**src/rtl/branch_sequencer.sv**
```systemverilog
// Branch resolution sequencer: accepts a decoded branch, waits for its
// operands, resolves the condition and issues a one-cycle redirect/flush.
// Optional delay-slot support is enabled with `define BRANCH_DELAY_SLOT_EN.
module branch_sequencer (
  input  logic        clk,
  input  logic        rst,
  input  logic        br_valid,
  input  logic [2:0]  br_type,
  input  logic [31:0] br_pc,
  input  logic [15:0] br_imm,
  input  logic [31:0] op_a,
  input  logic [31:0] op_b,
  input  logic        op_ready,
  input  logic        slot_done,
  input  logic        cnt_clr,
  output logic        br_ready,
  output logic        stall,
  output logic        redirect,
  output logic [31:0] redirect_pc,
  output logic        flush,
  output logic [15:0] taken_cnt,
  output logic [15:0] ntaken_cnt
);

  localparam int unsigned DataW = 32;
  localparam int unsigned ImmW  = 16;
  localparam int unsigned CntW  = 16;
  localparam int unsigned TypeW = 3;

  // Branch type encoding shared with decode
  localparam logic [TypeW-1:0] BR_NONE = 3'd0;
  localparam logic [TypeW-1:0] BR_BEQ  = 3'd1;
  localparam logic [TypeW-1:0] BR_BNE  = 3'd2;
  localparam logic [TypeW-1:0] BR_BLEZ = 3'd3;
  localparam logic [TypeW-1:0] BR_BGTZ = 3'd4;
  localparam logic [TypeW-1:0] BR_BLTZ = 3'd5;
  localparam logic [TypeW-1:0] BR_BGEZ = 3'd6;

  localparam logic [CntW-1:0] CntMax = '1;

  typedef enum logic [2:0] {
    IDLE     = 3'd0,
    WAIT_OPS = 3'd1,
    RESOLVE  = 3'd2,
    REDIRECT = 3'd3
`ifdef BRANCH_DELAY_SLOT_EN
    ,
    SLOT     = 3'd4
`endif
  } state_t;

  state_t            state;
  state_t            nextState;
  logic [TypeW-1:0]  latType;
  logic [DataW-1:0]  latPc;
  logic [ImmW-1:0]   latImm;
  logic [DataW-1:0]  latA;
  logic [DataW-1:0]  latB;
  logic              loadBr;
  logic              loadOps;
  logic              resolveNow;
  logic              taken;
  logic [DataW-1:0]  target;

`ifndef BRANCH_DELAY_SLOT_EN
  // slot_done has no meaning without delay-slot support
  logic unusedSlotDone;
  assign unusedSlotDone = slot_done;
`endif

  // Branch condition on latched operands (signed compares against zero)
  always_comb begin
    taken = 1'b0;
    case (latType)
      BR_BEQ:  taken = (latA == latB);
      BR_BNE:  taken = (latA != latB);
      BR_BLEZ: taken = ($signed(latA) <= 32'sd0);
      BR_BGTZ: taken = ($signed(latA) >  32'sd0);
      BR_BLTZ: taken = ($signed(latA) <  32'sd0);
      BR_BGEZ: taken = ($signed(latA) >= 32'sd0);
      default: taken = 1'b0;
    endcase
  end

  // Target = pc + 4 + sext(imm) * 4, wrapping mod 2^32
  always_comb begin
    target = latPc + DataW'(4) + {{(DataW-ImmW-2){latImm[ImmW-1]}}, latImm, 2'b00};
  end

  // Next-state and datapath load strobes
  always_comb begin
    nextState  = state;
    loadBr     = 1'b0;
    loadOps    = 1'b0;
    resolveNow = 1'b0;
    case (state)
      IDLE: begin
        if (br_valid && (br_type != BR_NONE)) begin
          loadBr = 1'b1;
          if (op_ready) begin
            loadOps   = 1'b1;
            nextState = RESOLVE;
          end else begin
            nextState = WAIT_OPS;
          end
        end
      end
      WAIT_OPS: begin
        if (op_ready) begin
          loadOps   = 1'b1;
          nextState = RESOLVE;
        end
      end
      RESOLVE: begin
        resolveNow = 1'b1;
        if (taken) begin
`ifdef BRANCH_DELAY_SLOT_EN
          nextState = SLOT;
`else
          nextState = REDIRECT;
`endif
        end else begin
          nextState = IDLE;
        end
      end
`ifdef BRANCH_DELAY_SLOT_EN
      SLOT: begin
        if (slot_done) nextState = REDIRECT;
      end
`endif
      REDIRECT: nextState = IDLE;
      default:  nextState = IDLE;
    endcase
  end

  // State register, latched branch fields and registered control outputs
  always_ff @(posedge clk) begin
    if (rst) begin
      state       <= IDLE;
      latType     <= BR_NONE;
      latPc       <= '0;
      latImm      <= '0;
      latA        <= '0;
      latB        <= '0;
      br_ready    <= 1'b1;
      stall       <= 1'b0;
      redirect    <= 1'b0;
      flush       <= 1'b0;
      redirect_pc <= '0;
    end else begin
      state <= nextState;
      if (loadBr) begin
        latType <= br_type;
        latPc   <= br_pc;
        latImm  <= br_imm;
      end
      if (loadOps) begin
        latA <= op_a;
        latB <= op_b;
      end
      br_ready <= (nextState == IDLE);
      stall    <= (nextState != IDLE);
      redirect <= (nextState == REDIRECT);
      flush    <= (nextState == REDIRECT);
      if (nextState == REDIRECT) redirect_pc <= target;
    end
  end

  // Saturating statistics counters; clear wins over a same-cycle increment
  always_ff @(posedge clk) begin
    if (rst || cnt_clr) begin
      taken_cnt  <= '0;
      ntaken_cnt <= '0;
    end else if (resolveNow) begin
      if (taken && (taken_cnt != CntMax))       taken_cnt  <= taken_cnt + CntW'(1);
      if (!taken && (ntaken_cnt != CntMax))     ntaken_cnt <= ntaken_cnt + CntW'(1);
    end
  end

endmodule

```
**config.mk**
```make
export PLATFORM = ihp-sg13g2
export DESIGN_NAME = branch_sequencer
export DESIGN_NICKNAME = d
export VERILOG_FILES = /design/src/rtl/branch_sequencer.sv
export SDC_FILE = /design/constraint.sdc
export NUM_CORES = 1
export LEC_CHECK = 0
export BUFFER_PORTS_ARGS = -buffer_cell sg13g2_buf_2
export CELL_PAD_IN_SITES_DETAIL_PLACEMENT = 0
export CELL_PAD_IN_SITES_GLOBAL_PLACEMENT = 1
export CORE_UTILIZATION = 48
export DETAILED_ROUTE_END_ITERATION = 8
export PLACE_DENSITY = 0.87
export SYNTH_ARGS = -nofsm -noshare
export SYNTH_HDL_FRONTEND = slang
export SYNTH_SLANG_ARGS = --single-unit
```
**constraint.sdc**
```tcl
create_clock -name clk -period 5.5 [get_ports clk]
set_input_delay 0 -clock clk [delete_from_list [all_inputs] [get_ports clk]]
set_output_delay 0 -clock clk [all_outputs]
set_load 0.1 [all_outputs]
```
==> results.yml, run 1 <==
synth:
  synth_comb_area_leader: "simple AND/OR/NAND/NOR gates"
  synth-compound-area-share_pct: 11.68
  synth.most_common_cell: "nand2_1"
  ys.flop_type: "dfrbpq_1"
  ys_top_cells_by_count: "nand2_1, dfrbpq_1, a21oi_1, nor2_1, xnor2_1"
  yosys_register_bits: 184
  yosysWarnings: 1
  yosysTopAreaCell: "dfrbpq_1"
  synth.area.top_cells: "dfrbpq_1, nand2_1, a21oi_1"
  netlist_instances: 1199
  synthMuxAreaShare_pct: 1.099
  synth_xor_area_share_pct: 8.474
  avgSynthCellArea_um2: 15.29
  yosysUniqueCellTypes: 35
  syn-cell-area_um2: 18330
  synth_top_cell_area_share_pct: 49.18
  synthSimpleGateAreaFrac_pct: 23.71
  synth_seq_area_share_pct: 49.18
clock_network:
  cts_max_level: 5
  root_buffer: "buf_8"
  post-cts-setup-buffers: 0
  clk_latency_ns: 0.37
  cts_buffer_depth: 3
  cts_tree: "built"
  clkTransAtPathRegs_ns: 0.03
  numClockSinks: 184
  cts_made_buffers: 49
sta:
  drv_slew: 0
  clock_skew_ns: 0.007932
  timing.fmax_mhz: 403.5
  rsz0062_at_grt: "false"
  finalCritPeriodShare_pct: 45.06
  period_needed_ns: 2.478
  hold_viol_final: 0
  max_slew_margin_pct: 85.80
  setup_viol: 0
  worst_pin_slew_ns: 0.3560
  drv_fanout: 1
  setup_tns_ns: 0
floorplanning:
  die-height_um: 230.4
  die_x_um: 230.4
  io_pins: 189
  rows: 51
  die_area_um2: 53090
  tap_cells: 0
  start_util_pct: 48.79
  coreArea_um2: 37570
placed_design:
  globalplace.congestion: 0.5417
  dp_hpwl_um: 29290
  portBuffers: 187
routing:
  viasPerCell: 5.222
  routedWlPerCell_um: 22.03
  drt_iter0_drc: 448
  drcViolationCount: 0
  antenna_left: 0
  vias: 9117
  wirelength_um: 38460
  drt_first_pass_iters: 4
setup_path:
  cp_max_fo: 8
  cp_data_arrival_time_ns: 2.72
  critPathKind: "reg2reg"
  endpoint_kind: "flip-flop"
  r2r_slack_ns: 3.02
  critPathLaunchType: "flip-flop"
  required_ns: 5.74
global_route:
  top_usage_layer: "Metal2"
  grt_overflow: 0
  antenna_found_initial: 0
  use_metal4_pct: 0.08149
  grt.total_usage_pct: 9.642
  grtUsagemetal3_pct: 14.93
  grtUsagemetal2_pct: 24.60
  grt_pass1_wl_um: 61720
  grt_pass1_vias: 9637
  grt_max_degree: 17
cells_and_area:
  area_delta_synth_final_pct: 35.08
  final_core_util_pct: 65.90
  antenna_cells: 0
  final_layout_size_suffix_gt1_share_pct: 13.80
  nets: 1861
power:
  ir_worst_vdd_v: 0.003029
  p_leak_nw: 959.0
  pwr_density_cell_nw_per_um2: 143.1
hold_path:
  worstHoldPathType: "in2reg"
run_status:
  outcome: "finished with violations"
  violations: "fanout limit"
run:
  maxCapViolCount: 0
==> cell usage in the layout (no fill, tap or decap) <==
cell / synthesis / routed
a21oi_2: 1 / 1
nor4_1: 15 / 15
and2_1: 19 / 19
mux2_1: 10 / 10
nor2b_2: 1 / 1
o21ai_1: 39 / 39
nand2b_1: 11 / 11
or3_1: 7 / 7
nand2_2: 2 / 2
a21o_1: 6 / 6
nand3b_1: 4 / 4
dfrbpq_1: 184 / 184
nand3_1: 24 / 24
mux2_2: 1 / 1
nor3_1: 29 / 29
nor2b_1: 6 / 6
tiehi: 1 / 184
nor2_1: 104 / 104
buf_2: 12 / 187
a21oi_1: 163 / 163
and3_1: 5 / 5
or2_1: 7 / 7
dlygate4sd3_1: 0 / 129
buf_8: 3 / 33
xnor2_1: 88 / 88
and4_1: 3 / 3
or4_1: 3 / 3
buf_16: 2 / 16
nand2_1: 279 / 279
a221oi_1: 9 / 9
buf_1: 69 / 82
inv_1: 41 / 49
nand4_1: 19 / 19
xor2_1: 19 / 19
a22oi_1: 8 / 8
==> sequential cells by signal, indices dropped and copies added, names as in the netlist, 2 cells and up <==
register,cells
state,2
latB,32
latType,3
latImm,16
latA,32
redirect_pc,32
ntaken_cnt,16
taken_cnt,16
latPc,32
==> per-layer routing <==
metal | vias up | wire length [um] | part of all wire, %
Metal1 | 4995 | - | -
Metal2 | 4021 | 21360 | 56
Metal3 | 101 | 16600 | 43
Metal4 | 0 | 496 | 1.3
Metal5 | - | 0 | 0
==> worst paths after layout <==
path / startpoint / cells after the start / to
worst max-delay path: latA[1]$_SDFFE_PP0P_ / 12 / redirect_pc[25]$_SDFFE_PP0P_
worst min-delay path: br_valid / 6 / latImm[3]$_SDFFE_PP0P_
worst max register to register: latA[1]$_SDFFE_PP0P_ / 12 / redirect_pc[25]$_SDFFE_PP0P_
worst min register to register: redirect_pc[21]$_SDFFE_PP0P_ / 2 / redirect_pc[21]$_SDFFE_PP0P_
==> logic make-up after synthesis <==
family / Yosys count
other: 1
buffers and inverters: 132
AO/OA/AOI/OAI: 226
multiplexers: 11
AND/OR/NAND/NOR: 538
flip-flops: 184
XOR/XNOR: 107
==> layout make-up <==
cell class	instances	area (um2)
clock buffers	49	1504
fillers	1879	12810
clock inverters	8	43.55
flip-flops and latches	184	9014
multi-input cells	882	8241
inverters	41	223.2
repair buffers	398	4398
tie cells	184	1335
==> repair_timing <==
| action | CTS | global route |
|---|---|---|
| hold endpoints to repair | 126 | 0 |
| resized for setup | 0 | 0 |
| hold buffers | 129 | 0 |
==> power by group <==
group	total [mW]	internal [mW]	switching, mW
sequential	1.92	1.88	0.0356
clock	1.29	0.867	0.421
combinational	0.334	0.158	0.177
==> metrics by stage <==
stage          total power, mW  cell area (um2)  setup WS (ns)  cells  hold WS (ns)
2_1_floorplan            2.122            19660          3.651   1382        0.1058
3_3_place_gp             2.201            21110          3.028   1560        0.1713
3_5_place_dp             2.206            21110          2.980   1560        0.1753
4_1_cts                  3.556            24760          2.968   1746        0.1152
5_1_grt                  3.660            24760          2.759   1746        0.1352
6_report                 3.542            24760          3.022   1746        0.1240
==> worst max-delay path, cell delays in order (launching register included) <==
cell      delay (ns)
dfrbpq_1        0.21
xnor2_1         0.15
nand4_1         0.17
nor4_1          0.28
and2_1          0.16
a221oi_1        0.09
or4_1           0.35
inv_1           0.23
buf_1           0.22
buf_1           0.21
nand3_1         0.11
mux2_1          0.13
o21ai_1         0.04
Power figures use the tool's default switching activity.
==> inputs of run 2 (changes only) <==
--- a/config.mk
+++ b/config.mk
@@ -5,12 +5,13 @@
 export SDC_FILE = /design/constraint.sdc
 export NUM_CORES = 1
 export LEC_CHECK = 0
+export ABC_AREA = 1
 export BUFFER_PORTS_ARGS = -buffer_cell sg13g2_buf_2
 export CELL_PAD_IN_SITES_DETAIL_PLACEMENT = 0
 export CELL_PAD_IN_SITES_GLOBAL_PLACEMENT = 1
-export CORE_UTILIZATION = 48
+export CORE_UTILIZATION = 44
 export DETAILED_ROUTE_END_ITERATION = 8
-export PLACE_DENSITY = 0.87
+export PLACE_DENSITY = 0.81
 export SYNTH_ARGS = -nofsm -noshare
 export SYNTH_HDL_FRONTEND = slang
 export SYNTH_SLANG_ARGS = --single-unit
==> constraint.sdc (replaced) <==
create_clock -name clk -period 2.6 [get_ports clk]
set_input_delay 0 -clock clk [delete_from_list [all_inputs] [get_ports clk]]
set_output_delay 0 -clock clk [all_outputs]
set_load 0.1 [all_outputs]
==> results.yml, run 2 <==
run_status:
  outcome: "finished with violations"
  violations: "fanout limit"
setup_path:
  critPathLaunchType: "flip-flop"
  endpoint_kind: "flip-flop"
  cp_max_fo: 3
  required_ns: 2.85
  cp_slowest_cell: "dfrbpq_1"
  critPathKind: "reg2reg"
  cp_data_arrival_time_ns: 2.51
  crit_top_cell: "nand2_2"
  worst-path-buf-inv: 0
  r2r_slack_ns: 0.34
  max_stage_delay_ns: 0.21
  cp_top_family: "simple AND/OR/NAND/NOR gates"
clock_network:
  clkTransAtPathRegs_ns: 0.03
  cts_max_level: 5
  post-cts-setup-buffers: 0
  cts_tree: "built"
  numClockSinks: 184
  cts_resized: 0
  hold_buffers: 120
  cts_buffer_depth: 3
  clk_latency_ns: 0.37
  root_buffer: "buf_8"
  cts_made_buffers: 49
cells_and_area:
  final_common_cell: "buf_2"
  multiInputGateArea_um2: 6719
  nets: 1774
  final_cell_mix: "buf_2, dfrbpq_1, tiehi"
  area_delta_synth_final_pct: 39.33
  fill_cells: 1930
  final_layout_size_suffix_gt1_share_pct: 16.27
  antenna_cells: 0
  final-seq-area_um2: 9014
synth:
  syn-cell-area_um2: 17000
  yosys_register_bits: 184
  synth.area.top_cells: "dfrbpq_1, o21ai_1, a21oi_1"
  yosysUniqueCellTypes: 27
  yosysWarnings: 1
  yosysTopAreaCell: "dfrbpq_1"
  ys_top_cells_by_count: "dfrbpq_1, o21ai_1, a21oi_1, inv_1, nor2_1"
  synth_top_cell_area_share_pct: 53.01
  netlist_instances: 1088
  ys.flop_type: "dfrbpq_1"
  synth.most_common_cell: "dfrbpq_1"
  synth_seq_area_share_pct: 53.01
  avgSynthCellArea_um2: 15.63
sta:
  max_slew_margin_pct: 90.23
  worst_pin_slew_ns: 0.2450
  setup_tns_ns: 0
  timing.fmax_mhz: 442.7
  drv_slew: 0
  setup_viol: 0
  finalCritPeriodShare_pct: 86.88
  drv_fanout: 1
  hold_slack_ns: 0.05502
  hold_viol_final: 0
  clock_skew_ns: 0.005053
  rsz0062_at_grt: "false"
  period_needed_ns: 2.259
global_route:
  grt_max_degree: 17
  grt.total_usage_pct: 8.699
  grt_pass1_vias: 8778
  grt_overflow: 0
  grt_pass1_wl_um: 55860
  antenna_found_initial: 0
routing:
  drcViolationCount: 0
  antenna_left: 0
  routedWlPerCell_um: 21.02
  vias: 8374
  wirelength_um: 34870
  drt_iter0_drc: 308
  viasPerCell: 5.048
  drt_first_pass_iters: 4
hold_path:
  worstHoldPathType: "in2reg"
power:
  pwr_density_cell_nw_per_um2: 328.2
  ir_worst_vdd_v: 0.004282
  p_leak_nw: 1045
floorplanning:
  die_x_um: 231.6
  coreArea_um2: 37850
  die_area_um2: 53630
  die-height_um: 231.6
  rows: 51
  tap_cells: 0
  io_pins: 189
  start_util_pct: 44.93
placed_design:
  dp_hpwl_um: 26640
  portBuffers: 187
  globalplace.congestion: 0.5180
run:
  maxCapViolCount: 0
run 2: layer usage:
layer | track usage, % | wire, um
Metal2 | 22.42 | 19620
Metal4 | 0.02432 | 632
Metal5 | 0 | 0
Metal3 | 13.33 | 14610
run 2: report_power, final:
| part | total, mW | switching [mW] | internal (mW) |
|---|---|---|---|
| sequential | 4.16 | 0.0925 | 4.07 |
| combinational | 0.885 | 0.500 | 0.385 |
| clock | 2.73 | 0.893 | 1.83 |
run 2: metrics by stage:
| stage | util (%) | total power [mW] | instance area, um2 | setup slack, ns | cells |
|---|---|---|---|---|---|
| after global placement | 53.33 | 4.950 | 20190 | 0.3441 | 1482 |
| after floorplan | - | 4.728 | 18330 | 0.4358 | 1271 |
| final | 62.60 | 7.775 | 23690 | 0.3411 | 1659 |
| after global routing | 62.60 | 8.067 | 23690 | 0.08858 | 1659 |
| after detailed placement | 53.33 | 4.962 | 20190 | 0.3243 | 1482 |
| after CTS | 62.60 | 7.823 | 23690 | 0.3103 | 1659 |
run 2: area by class of cell:
cell class                 count  area share [%]
multi-input combinational    694           28.36
sequential                   184           38.05
clock buffer                  49           6.349
timing repair buffer         387           17.89
tie                          184           5.636
inverter                     153           3.538
clock inverter                 8          0.1838
run 2: path summary, 6_finish.rpt:
| kind | start | to | depth (start not counted) |
|---|---|---|---|
| hold reg to reg | latPc[0]$_SDFFE_PP0P_ | latPc[0]$_SDFFE_PP0P_ | 2 |
| setup / recovery | latImm[0]$_SDFFE_PP0P_ | redirect_pc[30]$_SDFFE_PP0P_ | 33 |
| hold / removal | br_valid | latType[2]$_SDFFE_PP0P_ | 4 |
| setup reg to reg | latImm[0]$_SDFFE_PP0P_ | redirect_pc[30]$_SDFFE_PP0P_ | 33 |
run 2: logic make-up after synthesis:
group                  after synthesis  synth area share (%)
other                                1               0.04268
AND/OR/NAND/NOR                    272                 13.76
AO/OA/AOI/OAI                      328                 17.72
XOR/XNOR                            94                 8.024
flip-flops                         184                 53.01
buffers and inverters              209                 7.437
run 2: worst min-delay path, cell delays in order:
cell and delay, ns:
buf_2 0.06, and3_1 0.10, nand2b_1 0.13, a21oi_1 0.09
